### config.mk
export PLATFORM = ihp-sg13g2
export DESIGN_NAME = tile_map_bitmap
export DESIGN_NICKNAME = d
export VERILOG_FILES = /design/src/rtl/tile_map_bitmap.sv
export SDC_FILE = /design/constraint.sdc
export NUM_CORES = 1
export LEC_CHECK = 0
export ABC_CLOCK_PERIOD_IN_PS = 1900
export BUFFER_PORTS_ARGS = -buffer_cell sg13g2_buf_2
export CELL_PAD_IN_SITES_DETAIL_PLACEMENT = 0
export CELL_PAD_IN_SITES_GLOBAL_PLACEMENT = 1
export CORE_ASPECT_RATIO = 0.8
export CORE_MARGIN = 20
export CORE_UTILIZATION = 30
export DETAILED_ROUTE_END_ITERATION = 10
export GPL_TIMING_DRIVEN = 0
export PLACE_DENSITY = 0.53
export SYNTH_ARGS = -nofsm -noshare
export SYNTH_HDL_FRONTEND = slang
export SYNTH_SLANG_ARGS = --single-unit
### constraint.sdc
create_clock -name clk -period 1.9 [get_ports clk]
set_clock_uncertainty 0.05 [all_clocks]
set_input_delay 0.095 -clock clk [delete_from_list [all_inputs] [get_ports clk]]
set_output_delay 0.095 -clock clk [all_outputs]
set_load 0.02 [all_outputs]
### src/rtl/tile_map_bitmap.sv
// Writable MAP_ROWS x MAP_COLS tile map with default-level reload sequencer and 1-cycle pixel renderer.
// Optional collision query port enabled by defining COLLISION_QUERY_EN.
module tile_map_bitmap #(
  parameter int         TILE_X_BITS  = 5,
  parameter int         TILE_Y_BITS  = 5,
  parameter int         MAP_COLS     = 17,
  parameter int         MAP_ROWS     = 11,
  parameter logic [7:0] WALL_COLOR   = 8'hE0,
  parameter logic [7:0] BRICK_COLOR  = 8'h8C,
  parameter logic [7:0] MORTAR_COLOR = 8'h49,
  parameter logic [7:0] TRANSPARENT  = 8'hFF,
  localparam int        COL_W        = $clog2(MAP_COLS),
  localparam int        ROW_W        = $clog2(MAP_ROWS)
) (
  input  logic             clk,
  input  logic             reset,
  input  logic [10:0]      offsetX,
  input  logic [10:0]      offsetY,
  input  logic             InsideRectangle,
  input  logic             load_level,
  input  logic             wr_en,
  input  logic [COL_W-1:0] wr_col,
  input  logic [ROW_W-1:0] wr_row,
  input  logic [1:0]       wr_type,
  output logic             wr_ack,
  output logic             wr_err,
  output logic             busy,
  output logic             drawingRequest,
  output logic [7:0]       RGBout
`ifdef COLLISION_QUERY_EN
  ,
  input  logic [COL_W-1:0] q_col,
  input  logic [ROW_W-1:0] q_row,
  output logic [1:0]       q_type
`endif
);

  localparam int NX = TILE_X_BITS + COL_W;
  localparam int NY = TILE_Y_BITS + ROW_W;
  localparam logic [COL_W-1:0] LAST_COL = COL_W'(MAP_COLS - 1);
  localparam logic [ROW_W-1:0] LAST_ROW = ROW_W'(MAP_ROWS - 1);

  typedef enum logic {ST_IDLE = 1'b0, ST_RELOAD = 1'b1} state_t;

  state_t           state_r;
  logic [COL_W-1:0] col_r;
  logic [ROW_W-1:0] row_r;
  logic [1:0]       cells_r [MAP_ROWS][MAP_COLS];

  logic             wr_ok_s;
  logic             cell_we_s;
  logic [ROW_W-1:0] cell_row_s;
  logic [COL_W-1:0] cell_col_s;
  logic [1:0]       cell_wd_s;

  logic [COL_W-1:0] mc_s, mc_idx_s;
  logic [ROW_W-1:0] mr_s, mr_idx_s;
  logic             pix_in_map_s;
  logic [1:0]       pix_cell_s;
  logic             mortar_s;
  logic [7:0]       pix_s;

  // Level layout: solid pillars on even/even, clear spawn corner, bricks on every third diagonal.
  function automatic logic [1:0] default_code(input int r, input int c);
    if ((r % 2 == 0) && (c % 2 == 0)) begin
      return 2'd1;
    end else if ((r < 2) && (c < 2)) begin
      return 2'd0;
    end else if ((r + c) % 3 == 0) begin
      return 2'd2;
    end else begin
      return 2'd0;
    end
  endfunction

  assign busy           = (state_r == ST_RELOAD);
  assign drawingRequest = (RGBout != TRANSPARENT);

  // A load request in the same cycle pre-empts the write.
  assign wr_ok_s = !reset && wr_en && (state_r == ST_IDLE) && !load_level &&
                   (int'(wr_col) < MAP_COLS) && (int'(wr_row) < MAP_ROWS);

  // Select the single cell write for this cycle: reload sequencer or game write port.
  always_comb begin
    cell_we_s  = 1'b0;
    cell_row_s = row_r;
    cell_col_s = col_r;
    cell_wd_s  = default_code(int'(row_r), int'(col_r));
    if (reset) begin
      cell_we_s = 1'b0;
    end else if (state_r == ST_RELOAD) begin
      cell_we_s = 1'b1;
    end else if (wr_ok_s) begin
      cell_we_s  = 1'b1;
      cell_row_s = wr_row;
      cell_col_s = wr_col;
      cell_wd_s  = wr_type;
    end else begin
      cell_we_s = 1'b0;
    end
  end

  // Cell storage, no reset so it can map onto RAM/LUT storage.
  always_ff @(posedge clk) begin
    if (cell_we_s) begin
      cells_r[cell_row_s][cell_col_s] <= cell_wd_s;
    end
  end

  assign mc_s         = offsetX[TILE_X_BITS +: COL_W];
  assign mr_s         = offsetY[TILE_Y_BITS +: ROW_W];
  assign pix_in_map_s = ((offsetX >> NX) == 11'd0) && ((offsetY >> NY) == 11'd0) &&
                        (int'(mc_s) < MAP_COLS) && (int'(mr_s) < MAP_ROWS);
  assign mc_idx_s     = (int'(mc_s) < MAP_COLS) ? mc_s : COL_W'(0);
  assign mr_idx_s     = (int'(mr_s) < MAP_ROWS) ? mr_s : ROW_W'(0);
  assign pix_cell_s   = cells_r[mr_idx_s][mc_idx_s];

  // Brick courses are 8 px tall; odd courses (py[3]) shift the head joints to a 32 px pitch.
  assign mortar_s = (offsetY[2:0] == 3'd0) ||
                    (offsetY[3] ? (offsetX[4:0] == 5'd0) : (offsetX[3:0] == 4'd0));

  // Next pixel colour from the addressed cell.
  always_comb begin
    pix_s = TRANSPARENT;
    if (!InsideRectangle || busy || !pix_in_map_s) begin
      pix_s = TRANSPARENT;
    end else begin
      case (pix_cell_s)
        2'd1:    pix_s = WALL_COLOR;
        2'd2:    pix_s = mortar_s ? MORTAR_COLOR : BRICK_COLOR;
        default: pix_s = TRANSPARENT;
      endcase
    end
  end

  // Reload sequencer FSM with registered pixel and write-handshake outputs.
  always_ff @(posedge clk) begin
    if (reset) begin
      state_r <= ST_RELOAD;
      row_r   <= ROW_W'(0);
      col_r   <= COL_W'(0);
      RGBout  <= TRANSPARENT;
      wr_ack  <= 1'b0;
      wr_err  <= 1'b0;
    end else begin
      RGBout <= pix_s;
      wr_ack <= wr_ok_s;
      wr_err <= wr_en && !wr_ok_s;
      case (state_r)
        ST_IDLE: begin
          if (load_level) begin
            state_r <= ST_RELOAD;
            row_r   <= ROW_W'(0);
            col_r   <= COL_W'(0);
          end
        end
        ST_RELOAD: begin
          if (load_level) begin
            row_r <= ROW_W'(0);
            col_r <= COL_W'(0);
          end else if ((row_r == LAST_ROW) && (col_r == LAST_COL)) begin
            state_r <= ST_IDLE;
            row_r   <= ROW_W'(0);
            col_r   <= COL_W'(0);
          end else if (col_r == LAST_COL) begin
            col_r <= COL_W'(0);
            row_r <= row_r + ROW_W'(1);
          end else begin
            col_r <= col_r + COL_W'(1);
          end
        end
        default: begin
          state_r <= ST_RELOAD;
          row_r   <= ROW_W'(0);
          col_r   <= COL_W'(0);
        end
      endcase
    end
  end

`ifdef COLLISION_QUERY_EN
  logic             q_in_map_s;
  logic [1:0]       q_cell_s;

  assign q_in_map_s = (int'(q_col) < MAP_COLS) && (int'(q_row) < MAP_ROWS);
  assign q_cell_s   = cells_r[q_in_map_s ? q_row : ROW_W'(0)][q_in_map_s ? q_col : COL_W'(0)];

  // Collision answer; anything unknown reads as solid so movers stay put.
  always_ff @(posedge clk) begin
    if (reset) begin
      q_type <= 2'd1;
    end else if (busy || !q_in_map_s) begin
      q_type <= 2'd1;
    end else begin
      q_type <= q_cell_s;
    end
  end
`endif

endmodule

==> impl_results.rst, run 1 <==
.. list-table::
   :header-rows: 1

   * - Metric
     - Value
   * - Ratio of total power to cell area
     - ~370 mW/mm²
   * - Worst hold margin
     - about 0.074 ns
   * - Count of mapped cells out of synthesis
     - 2134
   * - Switching power
     - 3.811 mW
   * - Global placer's final weighted congestion
     - 0.5444
   * - Setup violation total in the final timing report
     - 174
   * - 1st-iter DRT viols
     - 1406
   * - Final worst path period need
     - 2.135 ns
   * - Max-Slew Margin vs Limit
     - around 80%
   * - DP HPWL
     - 119.8 mm
   * - Count of inserted antenna diode cells
     - 0
   * - Wire length of the first global-routing pass
     - 198.1 mm
   * - Total Routing Usage GR
     - between 10% and 20%
   * - Post-route cell area
     - 0.05683 mm²
   * - Layout cell share with drive strength beyond 1
     - 26.34%
   * - Max Root-Sink Buffers
     - 3
   * - CTS Buf Count
     - 59
   * - Number of hold violations in the final report
     - 0
   * - Average size of a mapped cell
     - ~19 µm²
   * - Switching part of the total power
     - 18.26%
   * - Leading post-synthesis cells by cell area
     - sg13g2_dfrbpq_1 48%, sg13g2_mux2_1 20%, sg13g2_nor2_1 4.5%, sg13g2_o21ai_1 2.5%, sg13g2_buf_4 2.3%
   * - Share of the synthesized area in the top cell type
     - 48.37%
   * - Wirelength, routed
     - between 150 and 200 mm
   * - Data required time at the worst endpoint
     - 2.03 ns
   * - Routed len/inst
     - ~50 µm
   * - Critical setup path kind
     - primary input to register
   * - Run status
     - finished, violations left
   * - Root buffer cell
     - sg13g2_buf_16
   * - Highest fanout seen on the critical path
     - 8
   * - Hold WC Path Type
     - primary input to register
   * - Sequential fraction of design power
     - 53.9%
   * - Clock-pin slew on the worst setup and hold paths
     - about 0.03 ns
   * - Starting utilization of the core area
     - roughly 30%
   * - Pin count of the biggest net entering global routing
     - 9
   * - Worst-Margin Slew
     - 0.4776 ns
   * - Xor and xnor area share after synthesis
     - less than 1%
   * - Final period utilization
     - 112.3%
   * - Highest-count cells in the layout ignoring fill and taps
     - 424 x sg13g2_mux2_1, 393 x sg13g2_tiehi, 388 x sg13g2_dfrbpq_1
   * - Total Power Consumption
     - approximately 21 mW
   * - Number of global-route vias before repair
     - 19260
   * - Internal portion of total power
     - 17.05 mW
   * - Initial antenna violation count
     - 0
   * - Io pins
     - 50
   * - Commonest non-fill, non-tap cell in the layout
     - sg13g2_mux2_1
   * - Die area
     - 0.1636 mm²
   * - Layout Cells excl Fill
     - 2976
   * - DRT Pass-1 Iters
     - 4
   * - Cell Count Post-Placement
     - between 2000 and 3000
   * - Standard-cell rows
     - 85
   * - Number of slew-limit violations in the final report
     - 0
   * - Height of the die
     - approximately 370 µm
   * - Endpoint arrival time on the critical path
     - 2.26 ns
   * - Synth Flop Type
     - sg13g2_dfrbpq_1
   * - Proportion of synthesized chip area in sequential cells
     - 48.37%
   * - YS warnings
     - 1
   * - Fraction of the mapped netlist area in simple logic gates
     - around 15%
   * - Relative contribution of combinational cells to total power
     - 8.5%
   * - Synth cell types
     - 40
   * - Category of the worst setup path capture point
     - register
   * - Main combinational cell family by area after synthesis
     - multiplexers
   * - Complex-gate fraction of the synthesized area
     - 8.664%
   * - Violations in the final reports
     - setup timing
   * - Total of flip-flops plus latches after synthesis
     - between 300 and 400
   * - Max-cap check violation count
     - 0
   * - Synth area leader
     - sg13g2_dfrbpq_1
   * - Utilization after layout
     - 43.45%
   * - Peak supply drop
     - 7.637 mV
   * - Post-synthesis mux area share
     - 20.45%
   * - Leftover overflow at the end of global routing
     - 0
   * - Tap Count
     - 0
   * - Synthesized area
     - about 0.04 mm²
   * - Area of the core
     - 0.1308 mm²
   * - Final net count
     - 3008
   * - RSZ-0062 raised after global routing
     - true
   * - Vias per cell
     - 6.381
   * - Horizontal extent of the die
     - about 450 µm
   * - Static leakage power
     - 5129 nW
   * - Number of clock sinks
     - 393
   * - Clock network fraction of design power
     - 37.6%
   * - Routed via count
     - 18990
   * - Area Growth Syn to Fin
     - 42.77%
   * - Post-detailed-route DRC marker count
     - 0
   * - Skew-Pair Late Insertion Delay
     - 0.31 ns
   * - Number of nets still failing antenna checks after routing
     - 0
   * - Worst path setup slack after routing
     - -0.2345 ns
   * - H-tree depth reported by CTS
     - 3
   * - CTS tree
     - done
   * - Count of input and output buffers
     - 39
   * - Number of fillers in the final layout
     - about 7700
   * - Setup crit start kind
     - primary input
   * - Max-fanout violation count
     - 0
   * - Placed Instance Area
     - roughly 0.044 mm²
   * - Maximum clock rate
     - 468.5 MHz
## registers in the layout (all words and copies together), names as in the netlist
name and count:
RGBout 7, busy 1, row_r 4, cells_r 374, wr_err 1, col_r 5, wr_ack 1
## stage by stage
step / TNS, ns / setup slack (ns)
4_1_cts: -10.52 / -0.2100
6_report: -14.09 / -0.2345
5_1_grt: -37.39 / -0.2401
3_3_place_gp: -74.18 / -0.6452
2_1_floorplan: 0 / 0.1293
3_5_place_dp: -312.16 / -2.039
## final cells by class
| type | instances | area [µm²] | area share (%) |
|---|---|---|---|
| Inverter | 77 | 464.5 | 0.8174 |
| Buffer | 195 | 4429 | 7.794 |
| Multi-Input combinational cell | 1453 | 18370 | 32.32 |
| Sequential cell | 393 | 19260 | 33.90 |
| Timing Repair Buffer | 398 | 8451 | 14.87 |
| Clock inverter | 1 | 5.443 | 0.009579 |
| Clock buffer | 66 | 2994 | 5.268 |
| Tie cell | 393 | 2852 | 5.019 |
## per-layer routing
layer	wire length, µm	vias to the layer above	global-route usage [%]
Metal1	-	9081	-
Metal2	64550	9121	23.83
Metal3	77490	741	21.98
Metal4	7577	48	0.8197
Metal5	1146	-	0.2469
## power groups by stage
stage	clock, mW	sequential [mW]	combinational, mW
4_1_cts	7.85	11.2	1.51
3_5_place_dp	0	11.3	1.21
2_1_floorplan	0	11.3	0.651
6_report	7.86	11.2	1.77
5_1_grt	8.17	11.2	1.84
3_3_place_gp	0	11.3	1.10
## synthesized netlist by cell type (all sizes together) (2+ instances only)
library cell,n
mux2,434
dfrbpq,393
nor2,270
buf,210
nand2,114
o21ai,111
inv,77
a21oi,74
nor3,67
a22oi,63
a221oi,47
nand2b,42
nand3,36
nor2b,33
a21o,31
and2,30
nor4,20
or2,20
nand4,14
nand3b,11
and3,7
mux4,7
or3,7
xnor2,5
or4,4
xor2,4
and4,2
## what timing repair did
| action | 4_1_cts | 5_1_grt |
|---|---|---|
| pin swaps | 79 | 164 |
| cloned | 0 | 0 |
| setup endpoints to repair | 381 | 378 |
| hold endpoints to repair | 3 | 0 |
| hold buffers | 3 | 0 |
| gates resized for setup | 723 | 252 |
| setup buffers | 113 | 98 |
## worst max-delay path, cell delays in order
cell and delay [ns]:
sg13g2_buf_16 0.06, sg13g2_buf_16 0.07, sg13g2_buf_16 0.08, sg13g2_nand2b_1 0.08
sg13g2_buf_2 0.15, sg13g2_nor2_1 0.14, sg13g2_buf_2 0.15, sg13g2_buf_1 0.22
sg13g2_nor3_1 0.10, sg13g2_a221oi_1 0.17, sg13g2_nand4_1 0.24, sg13g2_a221oi_1 0.32
sg13g2_buf_2 0.17, sg13g2_buf_2 0.09, sg13g2_nor2b_2 0.03, sg13g2_o21ai_1 0.09
## path summary, 6_finish.rpt
check / from / cells past startpoint / end / slack, ns
max: offsetY[7] / 16 / RGBout[4] / -0.23
min: load_level / 5 / row_r[2] / 0.07
max reg2reg: cells_r[6][27] / 11 / RGBout[4] / -0.13
min reg2reg: cells_r[3][10] / 1 / cells_r[3][10] / 0.27
## cell families after synthesis
kind of cell,Yosys count
AND/OR/NAND/NOR,677
XOR/XNOR,9
flip-flops,393
multiplexers,441
AO/OA/AOI/OAI,326
other,1
buffers and inverters,287
Power figures use the tool's default switching activity.
==> inputs of run 2 (changes only) <==
CORE_UTILIZATION = 52   (was 30)
GPL_ROUTABILITY_DRIVEN = 0   (was unset)
PLACE_DENSITY = 0.83   (was 0.53)
==> run 2 against run 1 <==
  * The run still ends with setup timing unresolved
  * Critical path type unchanged
  * Cell count shrank 0.91%
  * Cell area decreased by 3.3%
  * Combinational power is 12% lower
  * Sequential cell count stayed put
  * Critical endpoint is now RGBout[2]
  * First-iteration DRC count up 50%
==> impl_results.rst, run 2 (synthesis results as in run 1) <==
.. list-table::
   :header-rows: 1

   * - Metric
     - Value
   * - Total area of multi-input combinational cells
     - 0.01836 mm² (about the same)
   * - Final worst path period need
     - 2.096 ns (-0.03818 ns)
   * - Worst path setup slack after routing
     - -0.1963 ns (+0.03818 ns)
   * - DRT Pass-1 Iters
     - 5 (+1)
   * - Wire length of the first global-routing pass
     - 177.4 mm (-10%)
   * - Sequential fraction of design power
     - 54.8% (+0.9 points)
   * - Switching power
     - 3.609 mW (-5.3%)
   * - Tap Count
     - 0 (unchanged)
   * - Total Power Consumption
     - 20.54 mW (-1.6%)
   * - Final net count
     - 2981 (-0.90%)
   * - DP HPWL
     - 101.3 mm (-15%)
   * - CTS tree
     - done
   * - Count of input and output buffers
     - 39 (unchanged)
   * - Max Root-Sink Buffers
     - 3 (unchanged)
   * - Worst path buffer plus inverter count
     - 7 (-1)
   * - Vias per cell
     - 6.852 (+7.4%)
   * - Skew-Pair Late Insertion Delay
     - 0.29 ns (-0.02 ns)
   * - Seq. cell area
     - 0.01927 mm² (about the same)
   * - Switching part of the total power
     - 17.57% (-0.69 points)
   * - Hold path startpoint
     - load_level
   * - Crit-path cells
     - buf_4 > buf_4 > nand2b_1 > buf_2 > buf_4 > nor2_1 > buf_2 > buf_2 > a221oi_1 > nand3b_1 > a221oi_1 > a21o_1 > a221oi_1 > buf_2 > nand3b_1 > and2_1
   * - Timing startpoint of the critical path
     - offsetX[5]
   * - Minimum setup slack among reg-to-reg paths
     - -0.09 ns (+0.04 ns)
   * - Metal3 wire length
     - 61.38 mm (-21%)
   * - Setup violation total in the final timing report
     - 205 (+18%)
   * - Reg2reg end
     - cells_r[5][25]
   * - Die area
     - 0.1004 mm² (-39%)
   * - Beginning of the worst register-to-register path
     - col_r[0]
   * - Area of the core
     - 0.07478 mm² (-43%)
   * - Routed Metal4 length
     - 14.07 mm (+86%)
   * - Initial antenna violation count
     - 0 (unchanged)
   * - Number of slew-limit violations in the final report
     - 0 (unchanged)
   * - Max reg flops
     - 374 (unchanged)
   * - Endpoint of the worst hold-timing path
     - row_r[2]
   * - Layout cell share with drive strength beyond 1
     - 25.77% (-0.57 points)
   * - Routed via count
     - 20210 (+6.4%)
   * - CP max stage cell
     - sg13g2_a221oi_1
   * - Critical setup path kind
     - primary input to register
   * - Clock network fraction of design power
     - 37.6% (about the same)
   * - Peak supply drop
     - 9.474 mV (+24%)
   * - Maximum clock rate
     - 477.0 MHz (+1.8%)
   * - Worst-Margin Slew
     - 0.3909 ns (-0.08674 ns)
   * - H-tree depth reported by CTS
     - 3 (unchanged)
   * - Data required time at the worst endpoint
     - 2.03 ns (about the same)
   * - Total Routing Usage GR
     - 16.62% (+4.9 points)
   * - Hold WC Path Type
     - primary input to register
   * - Number of clock sinks
     - 393 (unchanged)
   * - Max-Slew Margin vs Limit
     - 84.41% (+3.5 points)
   * - Setup crit start kind
     - primary input
   * - Violations in the final reports
     - setup timing
   * - Clock-pin slew on the worst setup and hold paths
     - 0.03 ns (about the same)
   * - Routed Metal2 length
     - 55.80 mm (-14%)
   * - Number of fillers in the final layout
     - 2982 (-61%)
   * - Number of hold violations in the final report
     - 0 (unchanged)
   * - Top Registers
     - cells_r: 374 flops, RGBout: 7 flops, col_r: 5 flops
   * - Final period utilization
     - 110.3% (-2.0 points)
   * - Endpoint arrival time on the critical path
     - 2.22 ns (-0.04 ns)
   * - Ratio of total power to cell area
     - 373.8 mW/mm² (+1.8%)
   * - Number of global-route vias before repair
     - 19210 (-0.28%)
   * - Count of inserted antenna diode cells
     - 0 (unchanged)
   * - Number of nets still failing antenna checks after routing
     - 0 (unchanged)
   * - Max-cap check violation count
     - 0 (unchanged)
   * - Static leakage power
     - 1787 nW (-65%)
   * - CP delay by family, top
     - buffers and inverters
   * - RSZ-0062 raised after global routing
     - true
   * - Run status
     - finished, violations left
   * - Io pins
     - 50 (unchanged)
   * - Most used cell along the critical path
     - sg13g2_buf_2
   * - CTS Buf Count
     - 59 (unchanged)
   * - Pin count of the biggest net entering global routing
     - 9 (unchanged)
   * - Post-detailed-route DRC marker count
     - 0 (unchanged)
   * - Root buffer cell
     - sg13g2_buf_16
   * - Relative contribution of combinational cells to total power
     - 7.6% (-0.9 points)
   * - Register-to-Register Path Depth
     - 16 (+5)
   * - Category of the worst setup path capture point
     - register
   * - Highest-count cells in the layout ignoring fill and taps
     - 428 x sg13g2_mux2_1, 393 x sg13g2_tiehi, 386 x sg13g2_dfrbpq_1
   * - Wirelength, routed
     - 134.3 mm (-11%)
   * - Internal portion of total power
     - 16.93 mW (-0.75%)
   * - Register with the most flip-flops
     - cells_r
   * - Area Growth Syn to Fin
     - 38.02%
   * - Fin Setup TNS
     - -9.363 ns (+4.731 ns)
   * - Horizontal extent of the die
     - 349.3 µm (-22%)
   * - Pre-CTS setup slack
     - -1.841 ns (+0.1976 ns)
   * - Routed len/inst
     - 45.53 µm (-10%)
   * - Standard-cell rows
     - 64 (-25%)
   * - Commonest non-fill, non-tap cell in the layout
     - sg13g2_mux2_1
   * - Crit-path max cell delay
     - 0.26 ns (-0.06 ns)
   * - Starting utilization of the core area
     - 53.23% (+23 points)
   * - Height of the die
     - 287.5 µm (-21%)
   * - Highest fanout seen on the critical path
     - 8 (unchanged)
   * - Cell depth of the worst hold path
     - 5 (unchanged)
   * - 1st-iter DRT viols
     - 2105 (+50%)
   * - Max-fanout violation count
     - 0 (unchanged)
   * - Leftover overflow at the end of global routing
     - 0 (unchanged)
==> run 2: final cells by class <==
| class | instances | area share [%] |
|---|---|---|
| timing repair buffer | 379 | 13.25 |
| sequential | 393 | 35.07 |
| clock buffer | 66 | 5.450 |
| tie | 393 | 5.192 |
| inverter | 77 | 0.8323 |
| buffer | 187 | 6.787 |
| multi-input combinational | 1453 | 33.41 |
| clock inverter | 1 | 0.009908 |
==> run 2: layer usage <==
layer,vias to the layer above,global-route usage [%],part of all wire (%)
Metal1,9012,-,-
Metal2,9414,34.91,42
Metal3,1560,28.43,46
Metal4,221,3.219,10
Metal5,-,0.7819,2.2
==> run 2: per-stage QoR <==
stage	instance area [µm²]	hold slack, ns	utilization (%)	instances
4_1_cts	52430	0.07877	70.11	2878
5_1_grt	54940	0.1107	73.46	2949
6_report	54940	0.1233	73.46	2949
3_3_place_gp	43000	0.2121	57.50	2565
2_1_floorplan	42650	0.1312	-	2526
3_5_place_dp	44110	0.2204	58.98	2717
==> run 2: worst max path at each step <==
stage / end / cells past startpoint
global route: cells_r[5][21] / 16
CTS: RGBout[2] / 16
finish: RGBout[2] / 16
detailed placement: RGBout[2] / 17
global placement: RGBout[2] / 14
floorplan: cells_r[3][0] / 13
==> run 2: power by group through the flow <==
stage / Clock, mW / Combinational, mW / Sequential, mW
after floorplan: 0 / 0.651 / 11.3
after global placement: 0 / 1.02 / 11.3
after detailed placement: 0 / 1.12 / 11.3
after CTS: 7.63 / 1.33 / 11.2
after global routing: 7.94 / 1.60 / 11.2
final: 7.73 / 1.56 / 11.2
==> run 2: worst register-to-register path: cells and delay by family, from the launching register on <==
kind                   cells  stage delay [ns]
flip-flops                 1             0.20
AO/OA/AOI/OAI              6             0.55
AND/OR/NAND/NOR            2             0.31
multiplexers               1             0.11
buffers and inverters      7             0.65
==> run 2: what timing repair did <==
action | CTS | global route
setup buffers | 102 | 87
endpoints found under the setup margin | 381 | 379
gates resized for setup | 661 | 229
pin swaps | 70 | 125
hold endpoints to repair | 3 | 0
hold buffers | 3 | 0
==> inputs of run 3 (changes only) <==
PLACE_DENSITY = 0.81   (was 0.83)
==> run 3 against run 2 <==
  * The flow still finishes with violations (setup timing)
  * Total power is 0.11% higher
  * Worst setup slack got worse by 0.039 ns
  * Utilization decreased by 2.1 points
  * Critical path type unchanged
  * Critical endpoint unchanged
  * Highest routed layer unchanged
==> impl_results.rst, run 3 (synthesis results as in run 1) <==
.. list-table::
   :header-rows: 1

   * - Metric
     - Value
   * - Max-cap check violation count
     - 0 (unchanged)
   * - Ratio of total power to cell area
     - 385.2 mW/mm² (+3.0%)
   * - Worst path buffer plus inverter count
     - 5 (-2)
   * - Violations in the final reports
     - setup timing
   * - Skew-Pair Late Insertion Delay
     - 0.29 ns (about the same)
   * - Layout cell share with drive strength beyond 1
     - 23.97% (-1.8 points)
   * - Critical setup path kind
     - primary input to register
   * - DP HPWL
     - 102.8 mm (+1.5%)
   * - Routed Metal2 length
     - 55.85 mm (about the same)
   * - Relative contribution of combinational cells to total power
     - 7.7% (about the same)
   * - Peak supply drop
     - 5.543 mV (-41%)
   * - Gr busiest metal
     - Metal2
   * - Io pins
     - 50 (unchanged)
   * - Wirelength, routed
     - 132.9 mm (-1.0%)
   * - Initial antenna violation count
     - 0 (unchanged)
   * - Crit-path cells
     - buf_8 > buf_16 > buf_16 > nor2_1 > buf_1 > a22oi_1 > a21o_1 > a221oi_1 > a21oi_1 > or3_1 > a221oi_1 > buf_2 > nand3b_1 > and2_1
   * - Routed via count
     - 19770 (-2.2%)
   * - Routed len/inst
     - 45.57 µm (about the same)
   * - Worst path setup slack after routing
     - -0.2357 ns (-0.03932 ns)
   * - Total Power Consumption
     - 20.56 mW (+0.11%)
   * - Minimum setup slack among reg-to-reg paths
     - -0.11 ns (-0.02 ns)
   * - Count of input and output buffers
     - 39 (unchanged)
   * - Static leakage power
     - 1819 nW (+1.8%)
   * - H-tree depth reported by CTS
     - 3 (unchanged)
   * - Number of fillers in the final layout
     - 3182 (+6.7%)
   * - Number of hold violations in the final report
     - 0 (unchanged)
   * - Metal2 global-route usage
     - 35.94% (+1.0 points)
   * - Clock network fraction of design power
     - 37.6% (about the same)
   * - Data required time at the worst endpoint
     - 2.03 ns (about the same)
   * - Switching part of the total power
     - 17.61% (+0.037 points)
   * - Setup crit start kind
     - primary input
   * - Placed Instance Area
     - 0.04411 mm² (unchanged)
   * - Worst-Margin Slew
     - 0.6813 ns (+0.2904 ns)
   * - Max reg flops
     - 374 (unchanged)
   * - 1st-iter DRT viols
     - 2014 (-4.3%)
   * - Tap Count
     - 0 (unchanged)
   * - Leftover overflow at the end of global routing
     - 0 (unchanged)
   * - Starting utilization of the core area
     - 53.23% (unchanged)
   * - Pre-CTS setup slack
     - -1.886 ns (-0.04501 ns)
   * - Top Registers
     - cells_r: 374 flops, RGBout: 7 flops, col_r: 5 flops
   * - Category of the worst setup path capture point
     - register
   * - Horizontal extent of the die
     - 349.3 µm (unchanged)
   * - Final worst path period need
     - 2.136 ns (+0.03932 ns)
   * - Highest-count cells in the layout ignoring fill and taps
     - 430 x sg13g2_mux2_1, 393 x sg13g2_tiehi, 387 x sg13g2_dfrbpq_1
   * - Final period utilization
     - 112.4% (+2.1 points)
   * - Wire length of the first global-routing pass
     - 178.3 mm (+0.52%)
   * - Run status
     - finished, violations left
   * - Number of nets still failing antenna checks after routing
     - 0 (unchanged)
   * - Maximum clock rate
     - 468.2 MHz (-1.8%)
   * - Number of clock sinks
     - 393 (unchanged)
   * - Register with the most flip-flops
     - cells_r
   * - Area of the core
     - 0.07478 mm² (unchanged)
   * - Highest fanout seen on the critical path
     - 8 (unchanged)
   * - Hold WC Path Type
     - primary input to register
   * - Standard-cell rows
     - 64 (unchanged)
   * - CP delay by family, top
     - compound AO/OA/AOI/OAI gates
   * - DRT Pass-1 Iters
     - 5 (unchanged)
   * - Endpoint arrival time on the critical path
     - 2.27 ns (+0.05 ns)
   * - Die area
     - 0.1004 mm² (unchanged)
   * - Setup violation total in the final timing report
     - 173 (-16%)
   * - Post-route cell area
     - 0.05337 mm² (-2.9%)
   * - Commonest non-fill, non-tap cell in the layout
     - sg13g2_mux2_1
   * - CTS tree
     - done
   * - Routed Metal4 length
     - 12.57 mm (-11%)
   * - Max Root-Sink Buffers
     - 3 (unchanged)
   * - Max-fanout violation count
     - 0 (unchanged)
   * - CTS Buf Count
     - 59 (unchanged)
   * - Sequential fraction of design power
     - 54.7% (about the same)
   * - Internal portion of total power
     - 16.94 mW (about the same)
   * - Total Routing Usage GR
     - 16.72% (+0.11 points)
   * - Post-detailed-route DRC marker count
     - 0 (unchanged)
   * - Pin count of the biggest net entering global routing
     - 9 (unchanged)
   * - Vias per cell
     - 6.780 (-1.1%)
   * - Number of global-route vias before repair
     - 19050 (-0.82%)
   * - Max-Slew Margin vs Limit
     - 72.83% (-12 points)
   * - GR Util Metal3
     - 28.81% (+0.37 points)
   * - Metal3 wire length
     - 62.14 mm (+1.2%)
   * - Crit-path max cell delay
     - 0.28 ns (+0.02 ns)
   * - Root buffer cell
     - sg13g2_buf_16
   * - RSZ-0062 raised after global routing
     - true
   * - Fin Setup TNS
     - -12.68 ns (-3.317 ns)
   * - Clock-pin slew on the worst setup and hold paths
     - 0.03 ns (about the same)
   * - Count of inserted antenna diode cells
     - 0 (unchanged)
   * - Switching power
     - 3.620 mW (+0.31%)
   * - Metal4 usage
     - 2.329% (-0.89 points)
   * - Number of slew-limit violations in the final report
     - 0 (unchanged)
   * - Height of the die
     - 287.5 µm (unchanged)
   * - CP max stage cell
     - sg13g2_buf_1
   * - Area Growth Syn to Fin
     - 34.08%
   * - Final net count
     - 2948 (-1.1%)
run 3: cell types whose count changed in the layout (fill, tap and decap cells not counted), sizes merged:
| cell | change |
|---|---|
| buf | -33 |
run 3: cell type report:
| class | instances | area, µm² | area share [%] |
|---|---|---|---|
| Sequential cell | 393 | 19260 | 36.10 |
| Multi-Input combinational cell | 1453 | 18250 | 34.20 |
| Timing Repair Buffer | 336 | 5806 | 10.88 |
| Buffer | 197 | 3736 | 7.000 |
| Clock buffer | 66 | 2994 | 5.610 |
| Tie cell | 393 | 2852 | 5.344 |
| Inverter | 77 | 460.9 | 0.8635 |
| Clock inverter | 1 | 5.443 | 0.01020 |
run 3: power groups by stage:
stage | Sequential [mW] | Clock (mW) | Combinational, mW
after global routing | 11.2 | 7.93 | 1.63
final | 11.2 | 7.72 | 1.59
after CTS | 11.2 | 7.64 | 1.39
after global placement | 11.3 | 0 | 1.03
after detailed placement | 11.3 | 0 | 1.13
after floorplan | 11.3 | 0 | 0.651
run 3: tightest hold or removal path, stage by stage:
cell and delay (ns):
sg13g2_buf_2 0.07, sg13g2_inv_1 0.03, sg13g2_a21oi_1 0.12, sg13g2_xnor2_1 0.08, sg13g2_nor2_1 0.03
run 3: timing repair:
item	4_1_cts	5_1_grt
pin swaps	72	88
setup buffers	85	61
resized for setup	618	150
endpoints found under the setup margin	381	375
hold endpoints to repair	3	0
hold buffers	3	0
run 3: through the flow:
stage	instances	hold WS (ns)	utilization, %
detailed placement	2717	0.2379	58.98
CTS	2864	0.08687	69.04
finish	2916	0.1266	71.37
global placement	2565	0.2459	57.50
floorplan	2526	0.1312	-
global route	2916	0.1048	71.37
run 3: worst paths after layout:
check | depth (start not counted) | start | to
setup / recovery | 14 | offsetY[7] | RGBout[2]
hold / removal | 5 | load_level | row_r[2]
setup reg to reg | 15 | col_r[4] | cells_r[9][33]
hold reg to reg | 1 | cells_r[2][3] | cells_r[2][3]
run 3: metal layers:
| metal | share of wire, % | vias up |
|---|---|---|
| Metal5 | 1.7 | - |
| Metal4 | 9.5 | 144 |
| Metal3 | 47 | 1323 |
| Metal2 | 42 | 9369 |
| Metal1 | - | 8935 |
